--- src/rtl/btn_cond.sv ---
// -----------------------------------------------------------------------------
// btn_cond -- push-button conditioner for one front-panel button.
//
// Takes the raw, asynchronous button pad and turns it into clean control
// events for the stopwatch control FSM, all in the clk_dcm domain:
//   - a two-flop synchronizer,
//   - a debounce FSM that accepts a level change only after DEBOUNCE_CYCLES
//     consecutive stable synchronized samples,
//   - registered one-cycle press / release / long-press pulses and a stable
//     pressed level.
//
// Ports:
//   CLK            in   system clock (clk_dcm domain)
//   RESET          in   synchronous, active-high reset
//   BTN_RAW        in   raw asynchronous button pad
//   BTN_LEVEL      out  debounced level, 1 = pressed
//   PRESS_PULSE    out  one-cycle pulse on an accepted press
//   RELEASE_PULSE  out  one-cycle pulse on an accepted release
//   LONG_PULSE     out  one-cycle pulse once a press has been held
//                       LONG_PRESS_CYCLES cycles (once per press)
//
// Build option:
//   BTN_COND_AUTOREPEAT_EN  when defined, PRESS_PULSE re-fires every
//                           REPEAT_CYCLES cycles after LONG_PULSE while the
//                           button stays held. When undefined no repeat logic
//                           exists and PRESS_PULSE fires once per press.
// -----------------------------------------------------------------------------
`timescale 1ns/1ps

module btn_cond #(
  parameter int DEBOUNCE_CYCLES   = 16,
  parameter int LONG_PRESS_CYCLES = 1024,
  parameter int REPEAT_CYCLES     = 256,
  parameter bit ACTIVE_LOW        = 1'b1,
  parameter int CNT_W             = 16
) (
  input  logic CLK,
  input  logic RESET,
  input  logic BTN_RAW,
  output logic BTN_LEVEL,
  output logic PRESS_PULSE,
  output logic RELEASE_PULSE,
  output logic LONG_PULSE
);

  localparam logic [1:0] ST_RELEASED   = 2'd0;
  localparam logic [1:0] ST_PRESS_DB   = 2'd1;
  localparam logic [1:0] ST_HELD       = 2'd2;
  localparam logic [1:0] ST_RELEASE_DB = 2'd3;

  localparam logic [CNT_W-1:0] CNT_ONE   = CNT_W'(1);
  localparam logic [CNT_W-1:0] DB_LAST   = CNT_W'(DEBOUNCE_CYCLES - 1);
  localparam logic [CNT_W-1:0] HOLD_LAST = CNT_W'(LONG_PRESS_CYCLES - 1);
  localparam logic [CNT_W-1:0] HOLD_MAX  = CNT_W'(LONG_PRESS_CYCLES);
`ifdef BTN_COND_AUTOREPEAT_EN
  localparam logic [CNT_W-1:0] REP_LAST  = CNT_W'(REPEAT_CYCLES - 1);
`endif

  // Reject parameter sets the counters or the FSM cannot honour.
  if (DEBOUNCE_CYCLES < 2 || LONG_PRESS_CYCLES <= DEBOUNCE_CYCLES ||
      REPEAT_CYCLES < 1 || CNT_W < 2 || CNT_W > 30 ||
      ((1 << CNT_W) - 1) < LONG_PRESS_CYCLES ||
      ((1 << CNT_W) - 1) < REPEAT_CYCLES) begin : g_param_check
    $error("btn_cond: illegal parameter combination");
  end

  logic             s1;
  logic             s2;
  logic             btn_s;     // synchronized, polarity-normalized: 1 = pressed
  logic [1:0]       state;
  logic [CNT_W-1:0] db_cnt;    // debounce run length
  logic [CNT_W-1:0] hold_cnt;  // long-press timer, frozen while a release is debounced
`ifdef BTN_COND_AUTOREPEAT_EN
  logic [CNT_W-1:0] rep_cnt;   // auto-repeat period timer
`endif

  assign btn_s = s2 ^ ACTIVE_LOW;

  // NOTE: all state here is updated with non-blocking assignments so that every
  // register samples pre-edge values; s2 <= s1 must see the old s1 for the
  // synchronizer to be two stages deep.
  always_ff @(posedge CLK) begin
    if (RESET) begin
      // Synchronizer loads the released pad value so no phantom press appears.
      s1            <= ACTIVE_LOW;
      s2            <= ACTIVE_LOW;
      state         <= ST_RELEASED;
      db_cnt        <= '0;
      hold_cnt      <= '0;
      BTN_LEVEL     <= 1'b0;
      PRESS_PULSE   <= 1'b0;
      RELEASE_PULSE <= 1'b0;
      LONG_PULSE    <= 1'b0;
`ifdef BTN_COND_AUTOREPEAT_EN
      rep_cnt       <= '0;
`endif
    end else begin
      s1 <= BTN_RAW;
      s2 <= s1;

      // Pulses are low unless a transition below raises them for one cycle.
      PRESS_PULSE   <= 1'b0;
      RELEASE_PULSE <= 1'b0;
      LONG_PULSE    <= 1'b0;

      case (state)
        ST_RELEASED: begin
          if (btn_s) begin
            state  <= ST_PRESS_DB;
            db_cnt <= CNT_ONE;
          end
        end

        ST_PRESS_DB: begin
          if (!btn_s) begin
            state  <= ST_RELEASED;
            db_cnt <= '0;
          end else if (db_cnt == DB_LAST) begin
            state       <= ST_HELD;
            BTN_LEVEL   <= 1'b1;
            PRESS_PULSE <= 1'b1;
            db_cnt      <= '0;
            hold_cnt    <= '0;
          end else begin
            db_cnt <= db_cnt + CNT_ONE;
          end
        end

        ST_HELD: begin
          if (!btn_s) begin
            state  <= ST_RELEASE_DB;
            db_cnt <= CNT_ONE;
`ifdef BTN_COND_AUTOREPEAT_EN
            rep_cnt <= '0;
`endif
          end else begin
            // Saturating at HOLD_MAX guarantees a single LONG_PULSE per press.
            if (hold_cnt != HOLD_MAX) begin
              hold_cnt <= hold_cnt + CNT_ONE;
            end
            LONG_PULSE <= (hold_cnt == HOLD_LAST);
`ifdef BTN_COND_AUTOREPEAT_EN
            // Repeats start only once the long press has fired.
            if (hold_cnt == HOLD_MAX) begin
              if (rep_cnt == REP_LAST) begin
                PRESS_PULSE <= 1'b1;
                rep_cnt     <= '0;
              end else begin
                rep_cnt <= rep_cnt + CNT_ONE;
              end
            end
`endif
          end
        end

        ST_RELEASE_DB: begin
          if (btn_s) begin
            // Release bounce: hold_cnt was left untouched, so long-press
            // timing simply resumes.
            state  <= ST_HELD;
            db_cnt <= '0;
          end else if (db_cnt == DB_LAST) begin
            state         <= ST_RELEASED;
            BTN_LEVEL     <= 1'b0;
            RELEASE_PULSE <= 1'b1;
            db_cnt        <= '0;
            hold_cnt      <= '0;
          end else begin
            db_cnt <= db_cnt + CNT_ONE;
          end
        end

        default: state <= ST_RELEASED;
      endcase
    end
  end

endmodule

--- config.mk ---
export PLATFORM = ihp-sg13g2
export DESIGN_NAME = btn_cond
export DESIGN_NICKNAME = d
export VERILOG_FILES = /design/src/rtl/btn_cond.sv
export SDC_FILE = /design/constraint.sdc
export NUM_CORES = 1
export LEC_CHECK = 0
export ABC_AREA = 1
export BUFFER_PORTS_ARGS = -buffer_cell sg13g2_buf_1
export CAP_MARGIN = 10
export CORE_ASPECT_RATIO = 0.8
export CORE_MARGIN = 30
export CORE_UTILIZATION = 65
export DETAILED_ROUTE_END_ITERATION = 10
export PLACE_DENSITY = 0.87
export SLEW_MARGIN = 20
export SYNTH_ARGS = -nofsm -noshare
export SYNTH_HDL_FRONTEND = slang
export SYNTH_SLANG_ARGS = --single-unit
--- constraint.sdc ---
create_clock -name CLK -period 1.82 [get_ports CLK]
set_input_delay 0.364 -clock CLK [delete_from_list [all_inputs] [get_ports CLK]]
set_output_delay 0.364 -clock CLK [all_outputs]
set_load 0.01 [all_outputs]
* Word level (Yosys, flattened, before mapping)
Index checks and enable logic that the tools add are counted.
** Cells by class
- Reduce and logical (&&, ||, !) cells :: 10
- Equality and inequality tests :: 16
- Multiplexer cells :: 25
- Add/sub/neg operators :: 2
- Bitwise gates (word level) :: 4
** Operators by type and width (number)
- 16-bit 2-to-1 mux :: 10
- 16-bit one-hot mux with 4 select lines :: 1
- 16-bit one-hot mux with 3 select lines :: 1
- 16-bit by 1-bit adder with 16-bit output (second input constant) :: 2
- 16-bit by 10-bit equality test with 1-bit output (second input constant) :: 1
- 16-bit by 4-bit equality test with 1-bit output (second input constant) :: 1
- 16-bit by 11-bit != test with 1-bit output (second input constant) :: 1
- 2-bit != test (second input constant) :: 8
- 2-bit 2-to-1 mux :: 6
- 5-bit AND reduction :: 2
- 3-bit OR reduction :: 3
- 2-bit one-hot mux with 4 select lines :: 1
- 3-bit != test (second input constant) :: 2
- 1-bit 2-to-1 mux :: 5
- 2-bit equality test (second input constant) :: 2
- 1-bit inverter :: 4
- 4-bit AND reduction :: 1
- 3-bit nonzero test :: 1
- 2-bit by 1-bit equality test with 1-bit output (second input constant) :: 1
- 2-bit zero test :: 1
- 1-bit one-hot mux with 2 select lines :: 1
- 2-bit AND reduction :: 1
- 2-bit nonzero test :: 1
** Storage, ports and cells
- Bits in registers :: 40
- Word-level logic and storage cells :: 66
- Output and inout bits :: 4

* Depth between registers and ports, before layout
Gate-level depths: netlist of the first run.
- Depth in word-level cells :: 4
- Depth in mapped cells :: 12

* Worst setup path after synthesis of the first run
Ideal clock, no wire load.
- Path type :: flip-flop to flip-flop
- From :: reg db_cnt[0]
- To :: reg db_cnt[14]
- Arrival :: 1081 ps
- Path buffers :: 0
- Slack :: 620 ps
- Required time :: 1701 ps
- Cell stages (with the launch flop) :: 12
- Cell sequence :: dfrbpq_1 -> nand2_2 -> nor2_2 -> nand4_1 -> nor3_2 -> nand2_2 -> nor2b_2 -> nand2_2 -> nor3_2 -> nand3_1 -> nand2_1 -> nor2_1
** Between the ends
- Cells in the longest elaborated chain, start to end :: 4
- Elaborated cells on any way between the ends :: 6
** RTL lines
- start: declaration :: line 71 : logic [CNT_W-1:0] db_cnt;
- start signal: assignment :: line 125 : db_cnt <= db_cnt + CNT_ONE;
- start signal: assignment :: line 169 : db_cnt <= db_cnt + CNT_ONE;
- 16-bit by 1-bit adder with 16-bit output or 16-bit by 4-bit equality test with 1-bit output (tied branches)
- 16-bit 2-to-1 mux * :: line 118, 162
- 16-bit 2-to-1 mux (on tied branches) :: line 157, 115
- 16-bit one-hot mux with 4 select lines * :: line 106 : case (state)
Every way passes the cells marked *; elsewhere a longest branch is shown, timed or not.
A chain may end at the register's enable or synchronous reset.

* Worst setup path after layout of the first run
- From :: reg db_cnt[11]
- To :: reg hold_cnt[10]
** Between the ends
- Cells in the longest elaborated chain, start to end :: 4
- Elaborated cells on any way between the ends :: 5
** RTL lines
- 16-bit by 4-bit equality test with 1-bit output * :: line 118, 162
- 16-bit 2-to-1 mux *
- 16-bit 2-to-1 mux (on tied branches)
- 16-bit one-hot mux with 3 select lines *
- end signal: assignment :: line 139 : hold_cnt <= hold_cnt + CNT_ONE;
- end: declaration :: line 72 : logic [CNT_W-1:0] hold_cnt;
Every way passes the cells marked *; elsewhere a longest branch is shown, timed or not. The select of a mux whose other input is x is not followed.

==> results.txt, run 1 <==
Worst flop-to-flop path startpoint - db_cnt[11]
Synth top area cells - dfrbpq_1 (54%), nor2_1 (6.6%), nor3_1 (6.0%)
Critical R2R Capture - hold_cnt[10]
Reg2reg setup slack - 0.30 ns
Reg clk slew, reported paths - 0.04 ns
Syn avg cell area - 15.7 um2
Reg2reg path depth - 7
Pre-antenna DRT Iters - 4
# Taps - 0
Residual DRC count - 0
# hold bufs at CTS - 0
Vias in the first global route - 1579
Power per cell area - 396 nW/um2
Final ANT Viol Nets - 0
Area Growth Syn to Fin - 12.6%
Worst path buffer plus inverter count - 1
Min-Delay Path Depth - 1
Slowest stage delay, CP - 0.22 ns
Outcome - complete, no violations
Share of cells above drive strength 1 - 0.109
P_leak - 92.9 nW
WP data required - 1.91 ns
Crit path max-delay cell type - nand4_1
Fin crit period - 1.52 ns
Avg WL per Cell - 18.2 um
Worst skew pair latency - 0.22 ns
Crit-path max FO - 8
Starting Density - 0.679
Via count - 1572
Final Hold Viols - 0
Setup TNS - 0 ns
Post-DP HPWL - 4.05 mm
Synth Instances - 230
Clk sink count - 40
Pins over their fanout limit - 0
Number of I/O port buffers - 6
Clk root buf - buf_4
Vias/cell - 5.54
Min-delay src - s1
Cts repair resizes - 0
Crit-path cells - nor4_1 > nand4_1 > nand2b_1 > nand2b_2 > buf_1 > nand3b_1 > a221oi_1
DRT Metal2 WL - 2.67 mm
Post-synthesis register bit count - 40
Htree depth - 3
Clock Tree Buf Depth - 2
Final setup viols - 0
Peak Freq - 656 MHz
Top FF cell, synth - dfrbpq_1
Initial antenna violation count - 0
Critical path endpoint category - register
Min Hold Slack - 0.291 ns
Cells after DPL - 275
Post-CTS Setup Repair Bufs - 0
Yosys top cell by area - dfrbpq_1
Core area - 5310 um2
Final nets - 289
Die Y - 127 um
WL Metal4 - 97 um
Slew headroom - 0.847
First-pass GRT wire length - 8.59 mm
GRT Total Usage - 0.0418
Maxcap violations - 0
Gr ovfl total - 0
CTS tree - done
Final wirelength - 5.18 mm
Die Width - 143 um
Antenna Diode Count - 0
Slew Limit Fails - 0
CTS buffer count - 9
Top Family by Delay on Critical Path - simple AND/OR/NAND/NOR gates
Syn. warnings - 1
Top-area cell type share of the netlist area - 0.544
Largest net degree at the start of global routing - 9
WHS Endpoint - s2
Worst-margin pin slew - 0.384 ns
Synth cell types - 28
Peak supply drop - 2.97 mV
Metal3 routed WL - 2.41 mm
Non-filler cells in the finished layout - 284
Most frequent cells in the layout - dfrbpq_1 (40), tiehi (40), nor2_1 (33)
Skew final - 0.00460 ns
Unrepaired setup endpoints after global routing - no
Period utilization - 0.837
Site Rows - 17
Seq/Total Area, Yosys - 0.544
Io pins - 7
CP startpoint kind - register
Crit Path Class - reg2reg
Worst Hold Class - reg2reg
Netlist Area Pre-Place - 3600 um2
GP Congestion - 0.461
DRT iter0 DRCs - 60
Die ar. - 18100 um2
Arr. time, crit path - 1.61 ns
==> synth_stat cells (2+ instances only) <==
cell type / number
inv_2: 2
nand2_2: 9
buf_1: 2
nand2b_1: 3
dfrbpq_1: 40
inv_1: 32
nand3_1: 7
nor2_2: 3
a221oi_1: 2
nand2_1: 17
a21oi_1: 11
nand3b_1: 2
nor3_1: 24
nor4_1: 6
o21ai_1: 8
nand4_1: 7
nor3_2: 5
nor2_1: 33
nor2b_1: 8
==> layer usage <==
metal,share of wire,GRT usage
Metal5,0,0
Metal4,0.019,0
Metal3,0.47,0.0710
Metal2,0.52,0.0988
==> per-stage QoR <==
stage / setup slack, ns / power (mW) / utilization / cell area, um2
2_1_floorplan: 0.620 / 1.24 / - / 3880
3_3_place_gp: 0.401 / 1.25 / 0.740 / 3930
3_5_place_dp: 0.367 / 1.26 / 0.740 / 3930
4_1_cts: 0.332 / 1.62 / 0.765 / 4060
5_1_grt: 0.172 / 1.66 / 0.765 / 4060
6_report: 0.297 / 1.61 / 0.765 / 4060
==> worst max path at each step <==
stage,slack (ns),startpoint,cells after the start,to
2_1_floorplan,0.62,db_cnt[0],11,db_cnt[14]
3_3_place_gp,0.40,db_cnt[11],7,hold_cnt[10]
3_5_place_dp,0.37,db_cnt[11],7,hold_cnt[10]
4_1_cts,0.33,db_cnt[11],7,hold_cnt[10]
5_1_grt,0.17,db_cnt[11],7,hold_cnt[10]
6_report,0.30,db_cnt[11],7,hold_cnt[10]
==> area by class of cell <==
cell class | instances | area (um2)
Sequential cell | 40 | 1960
Multi-Input combinational cell | 152 | 1420
Fill cell | 243 | 1250
Tie cell | 40 | 290
Inverter | 34 | 189
Clock buffer | 9 | 131
Timing Repair Buffer | 9 | 65.3
==> registers in the layout, indices dropped and copies added, names as in the netlist <==
signal,flops
LONG_PULSE,1
db_cnt,16
hold_cnt,16
s1,1
state,2
RELEASE_PULSE,1
BTN_LEVEL,1
PRESS_PULSE,1
s2,1
==> kinds of logic (layout without fill, tap and decap cells) <==
group	after synthesis	count (layout)	share of synthesized area
buf+inv	37	52	0.0589
simple gates	129	129	0.331
compound gates	22	22	0.0594
xor+xnor	1	1	0.00403
flops	40	40	0.544
other cells	1	40	0.00202
==> power by group <==
| part | total, mW | switching, mW | internal, mW |
|---|---|---|---|
| clock network | 0.363 | 0.182 | 0.181 |
| registers | 1.20 | 0.00395 | 1.19 |
| logic | 0.0477 | 0.0381 | 0.00953 |
| total | 1.61 | 0.225 | 1.38 |
No activity file was read; power rests on OpenSTA's default activity.
==> run 2: changes to the inputs <==
--- a/config.mk
+++ b/config.mk
@@ -5,14 +5,14 @@
 export SDC_FILE = /design/constraint.sdc
 export NUM_CORES = 1
 export LEC_CHECK = 0
-export ABC_AREA = 1
+export ABC_AREA = 0
 export BUFFER_PORTS_ARGS = -buffer_cell sg13g2_buf_1
 export CAP_MARGIN = 10
 export CORE_ASPECT_RATIO = 0.8
 export CORE_MARGIN = 30
-export CORE_UTILIZATION = 65
+export CORE_UTILIZATION = 55
 export DETAILED_ROUTE_END_ITERATION = 10
-export PLACE_DENSITY = 0.87
+export PLACE_DENSITY = 0.78
 export SLEW_MARGIN = 20
 export SYNTH_ARGS = -nofsm -noshare
 export SYNTH_HDL_FRONTEND = slang
==> constraint.sdc (replaced) <==
create_clock -name CLK -period 1.4 [get_ports CLK]
set_input_delay 0.28 -clock CLK [delete_from_list [all_inputs] [get_ports CLK]]
set_output_delay 0.28 -clock CLK [all_outputs]
set_load 0.01 [all_outputs]
==> results.txt, run 2 <==
Final setup viols - 0
Vias/cell - 5.33
Slew Limit Fails - 0
Gr ovfl total - 0
Most common cell after layout, fill and taps aside - nor2_1
Synth Instances - 223
Unrepaired setup endpoints after global routing - no
Clk sink count - 40
Area Growth Syn to Fin - 13.2%
Syn. warnings - 1
Fin crit period - 1.32 ns
Vias in the first global route - 1629
Avg WL per Cell - 18.7 um
Sequential power share - 0.745
Worst skew pair latency - 0.23 ns
Crit-path cells - nor4_1 > nand3_1 > or4_1 > buf_2 > nand2_1 > nand4_1 > a21oi_1
Crit Path Class - reg2reg
Slowest stage delay, CP - 0.25 ns
Clk root buf - buf_4
Pre-antenna DRT Iters - 4
Io pins - 7
Antenna Diode Count - 0
Maxcap violations - 0
Period utilization - 0.940
Peak supply drop - 7.24 mV
Die Y - 134 um
Top-area cell type share of the netlist area - 0.516
Post-synthesis register bit count - 40
Arr. time, crit path - 1.42 ns
Top Registers - db_cnt: 16 flops, hold_cnt: 16 flops, state: 2 flops
Reg clk slew, reported paths - 0.04 ns
# Taps - 0
Htree depth - 3
Critical path endpoint category - register
Final Hold Viols - 0
Final nets - 291
Post-synth top cells - nor2_1 (43), dfrbpq_1 (40), xnor2_1 (22), inv_1 (15), nand3_1 (12)
Cell with the most instances after synthesis - nor2_1
CTS tree - done
Peak Freq - 760 MHz
Final ANT Viol Nets - 0
Residual DRC count - 0
Worst Hold Class - in2reg
Seq/Total Area, Yosys - 0.516
Skew final - 0.00729 ns
Min Hold Slack - 0.220 ns
Initial antenna violation count - 0
Slew headroom - 0.921
Internal cell power - 1.79 mW
Number of I/O port buffers - 6
Power per cell area - 484 nW/um2
Yosys top cell by area - dfrbpq_1
Largest net degree at the start of global routing - 9
Clock Tree Buf Depth - 2
GP Congestion - 0.477
Pins over their fanout limit - 0
Syn avg cell area - 17.0 um2
Crit-path max FO - 7
CTS buffer count - 9
Worst path buffer plus inverter count - 1
Synth top area cells - dfrbpq_1 (52%), xnor2_1 (8.4%), nor2_1 (8.2%)
Netlist Area Pre-Place - 3800 um2
Via count - 1524
P_leak - 163 nW
Psw - 0.287 mW
Top Family by Delay on Critical Path - simple AND/OR/NAND/NOR gates
Die ar. - 20500 um2
Combinational power share - 0.022
Share of cells above drive strength 1 - 0.0979
Final Power - 2.08 mW
Design area - 4300 um2
Most frequent cells in the layout - nor2_1 (43), dfrbpq_1 (40), tiehi (40)
DRT iter0 DRCs - 88
Core area - 6650 um2
Worst-margin pin slew - 0.199 ns
WP data required - 1.50 ns
Die Width - 153 um
Post-DP HPWL - 3.97 mm
Starting Density - 0.571
Top FF cell, synth - dfrbpq_1
Final wirelength - 5.34 mm
Site Rows - 19
Outcome - complete, no violations
Crit path max-delay cell type - or4_1
CP startpoint kind - register
Synth cell types - 29
# hold bufs at CTS - 0
Utilization after layout - 0.646
Setup TNS - 0 ns
Clock power frac - 0.233
Sw Share - 0.138
Area after DPL - 4160 um2
GRT Total Usage - 0.0387
First-pass GRT wire length - 9.04 mm
run 2: changes by cell type after synthesis, moves of 5 or more:
cell,delta
xnor2_1,+21
nor3_1,-18
inv_1,-17
a21oi_2,+10
nor2_1,+10
nand2_2,-9
nor2b_1,-8
nand2_1,-7
xor2_1,+6
nand3_1,+5
nor3_2,-5
or2_1,+5
run 2: layout make-up:
| class | count | area (um2) |
|---|---|---|
| clock buffer | 9 | 131 |
| fill | 334 | 2350 |
| inverter | 15 | 81.6 |
| multi-input combinational | 160 | 1670 |
| sequential | 40 | 1960 |
| tie | 40 | 290 |
| timing repair buffer | 22 | 171 |
run 2: cells by family (layout without fill, tap and decap cells):
kind of cell | count (synthesis) | in the layout | synth area share
and+or+nand+nor | 106 | 106 | 0.248
muxes | 1 | 1 | 0.00478
DFF | 40 | 40 | 0.516
xor gates and xnor gates | 28 | 28 | 0.107
buffers and inverters | 22 | 46 | 0.0459
other | 1 | 40 | 0.00191
AOI/OAI and AO/OA | 25 | 25 | 0.0760
run 2: worst paths after layout:
check                             startpoint           to  slack, ns  cells after the start
worst min register to register  hold_cnt[15]   LONG_PULSE       0.28                      1
worst min-delay path                 BTN_RAW           s1       0.22                      2
worst max-delay path               db_cnt[8]  hold_cnt[1]       0.08                      7
worst max register to register     db_cnt[8]  hold_cnt[1]       0.08                      7
run 2: layer usage:
metal	track usage	vias up	routed length, um
Metal3	0.0669	9	2520
Metal2	0.0906	646	2740
Metal1	-	869	-
Metal5	0	-	0
Metal4	0	0	84
run 2: power by group through the flow:
stage          Combinational [mW]  Clock (mW)  Sequential, mW
2_1_floorplan              0.0307           0            1.57
3_3_place_gp               0.0442           0            1.57
3_5_place_dp               0.0445           0            1.57
4_1_cts                    0.0451       0.502            1.55
5_1_grt                    0.0542       0.542            1.55
6_report                   0.0465       0.484            1.55
run 2: per-stage QoR:
step	worst slack (ns)	instances
after floorplan	0.189	262
after global placement	0.144	277
after detailed placement	0.0534	277
after CTS	0.0401	286
after global routing	0.00621	286
final	0.0841	286
run 2: repair_timing:
item	4_1_cts	5_1_grt
gates resized for setup	0	2
endpoints found under the hold margin	0	0
endpoints found under the setup margin	0	9
setup buffers	0	0
==> run 3: changes to the inputs <==
--- a/config.mk
+++ b/config.mk
@@ -10,9 +10,9 @@
 export CAP_MARGIN = 10
 export CORE_ASPECT_RATIO = 0.8
 export CORE_MARGIN = 30
-export CORE_UTILIZATION = 55
+export CORE_UTILIZATION = 65
 export DETAILED_ROUTE_END_ITERATION = 10
-export PLACE_DENSITY = 0.78
+export PLACE_DENSITY = 0.86
 export SLEW_MARGIN = 20
 export SYNTH_ARGS = -nofsm -noshare
 export SYNTH_HDL_FRONTEND = slang
==> constraint.sdc (replaced) <==
create_clock -name CLK -period 1.6 [get_ports CLK]
set_input_delay 0.32 -clock CLK [delete_from_list [all_inputs] [get_ports CLK]]
set_output_delay 0.32 -clock CLK [all_outputs]
set_load 0.01 [all_outputs]
==> results.txt, run 3 (synthesized netlist as in run 2, its figures left out) <==
CP startpoint kind - register
Most common cell after layout, fill and taps aside - nor2_1
Outcome - complete, no violations
Die Width - 145 um
Top Registers - db_cnt: 16 flops, hold_cnt: 16 flops, state: 2 flops
P_leak - 111 nW
Final ANT Viol Nets - 0
GRT Total Usage - 0.0421
Most frequent cells in the layout - nor2_1 (43), dfrbpq_1 (40), tiehi (40)
Antenna Diode Count - 0
Site Rows - 18
Clock Tree Buf Depth - 2
First-pass GRT wire length - 9.04 mm
Peak Freq - 683 MHz
Die Y - 128 um
Fin crit period - 1.46 ns
Period utilization - 0.916
Power per cell area - 426 nW/um2
Slew headroom - 0.881
Unrepaired setup endpoints after global routing - no
Critical path endpoint category - register
Initial antenna violation count - 0
CTS buffer count - 9
Core area - 5780 um2
DP Worst Slack - 0.153 ns
Area after DPL - 4120 um2
Crit Path Class - reg2reg
Pre-antenna DRT Iters - 4
Vias in the first global route - 1630
Share of cells above drive strength 1 - 0.0745
Worst Hold Class - in2reg
Critical R2R Capture - hold_cnt[1]
Peak supply drop - 3.35 mV
Cts repair resizes - 0
Final Hold Viols - 0
Final nets - 287
# Taps - 0
Crit-path max FO - 7
Arr. time, crit path - 1.56 ns
Skew final - 0.00670 ns
Clk root buf - buf_4
Final Power - 1.81 mW
Final wirelength - 5.39 mm
Reg clk slew, reported paths - 0.04 ns
Worst skew pair latency - 0.22 ns
Gr ovfl total - 0
Setup TNS - 0 ns
Post-DP HPWL - 4.16 mm
Via count - 1588
Number of I/O port buffers - 6
Largest net degree at the start of global routing - 9
Reg2reg setup slack - 0.14 ns
Design area - 4250 um2
Die ar. - 18700 um2
Vias/cell - 5.63
Slew Limit Fails - 0
Reg2reg path depth - 7
Residual DRC count - 0
Io pins - 7
Worst-margin pin slew - 0.298 ns
# hold bufs at CTS - 0
CTS tree - done
Avg WL per Cell - 19.1 um
DRT iter0 DRCs - 49
Area Growth Syn to Fin - 11.9%
Pins over their fanout limit - 0
Post-CTS Setup Repair Bufs - 0
WP data required - 1.70 ns
GP Congestion - 0.479
Utilization after layout - 0.735
Post-route worst setup slack - 0.135 ns
Htree depth - 3
Worst flop-to-flop path startpoint - state[1]
Clk sink count - 40
Final setup viols - 0
WHS Endpoint - s1
Starting Density - 0.657
Min-delay src - BTN_RAW
Maxcap violations - 0
Min-Delay Path Depth - 2
[run 3: per-stage QoR]
stage / std cells / hold slack, ns
finish: 282 / 0.270
global route: 282 / 0.253
CTS: 282 / 0.256
detailed placement: 273 / 0.274
global placement: 273 / 0.277
floorplan: 262 / 0.251
[run 3: area by class of cell]
| class | count | area [um2] |
|---|---|---|
| Clock buffer | 9 | 131 |
| Fill cell | 272 | 1530 |
| Inverter | 15 | 81.6 |
| Multi-Input combinational cell | 160 | 1660 |
| Sequential cell | 40 | 1960 |
| Tie cell | 40 | 290 |
| Timing Repair Buffer | 18 | 131 |
[run 3: worst max-delay path by stage]
stage | start | to
after floorplan | hold_cnt[8] | hold_cnt[11]
after global placement | s2 | hold_cnt[1]
after detailed placement | s2 | hold_cnt[1]
after CTS | s2 | hold_cnt[1]
after global routing | s2 | hold_cnt[1]
final | state[1] | hold_cnt[1]
[run 3: power by group]
part	total [mW]	switching [mW]	internal, mW
clock network	0.413	0.207	0.206
logic	0.0387	0.0295	0.00916
registers	1.36	0.00405	1.35
[run 3: metal layers]
metal,vias to the layer above,GRT usage,routed length (um)
Metal4,2,0,144
Metal2,683,0.104,2780
Metal1,867,-,-
Metal3,36,0.0693,2460
Metal5,-,0,11
[run 3: worst max-delay path, stage by stage, from the launching register on]
cell,delay (ns)
dfrbpq_1,0.25
xor2_1,0.16
or2_1,0.17
or4_1,0.28
buf_1,0.18
nand2_1,0.08
nand4_1,0.13
a21oi_1,0.10
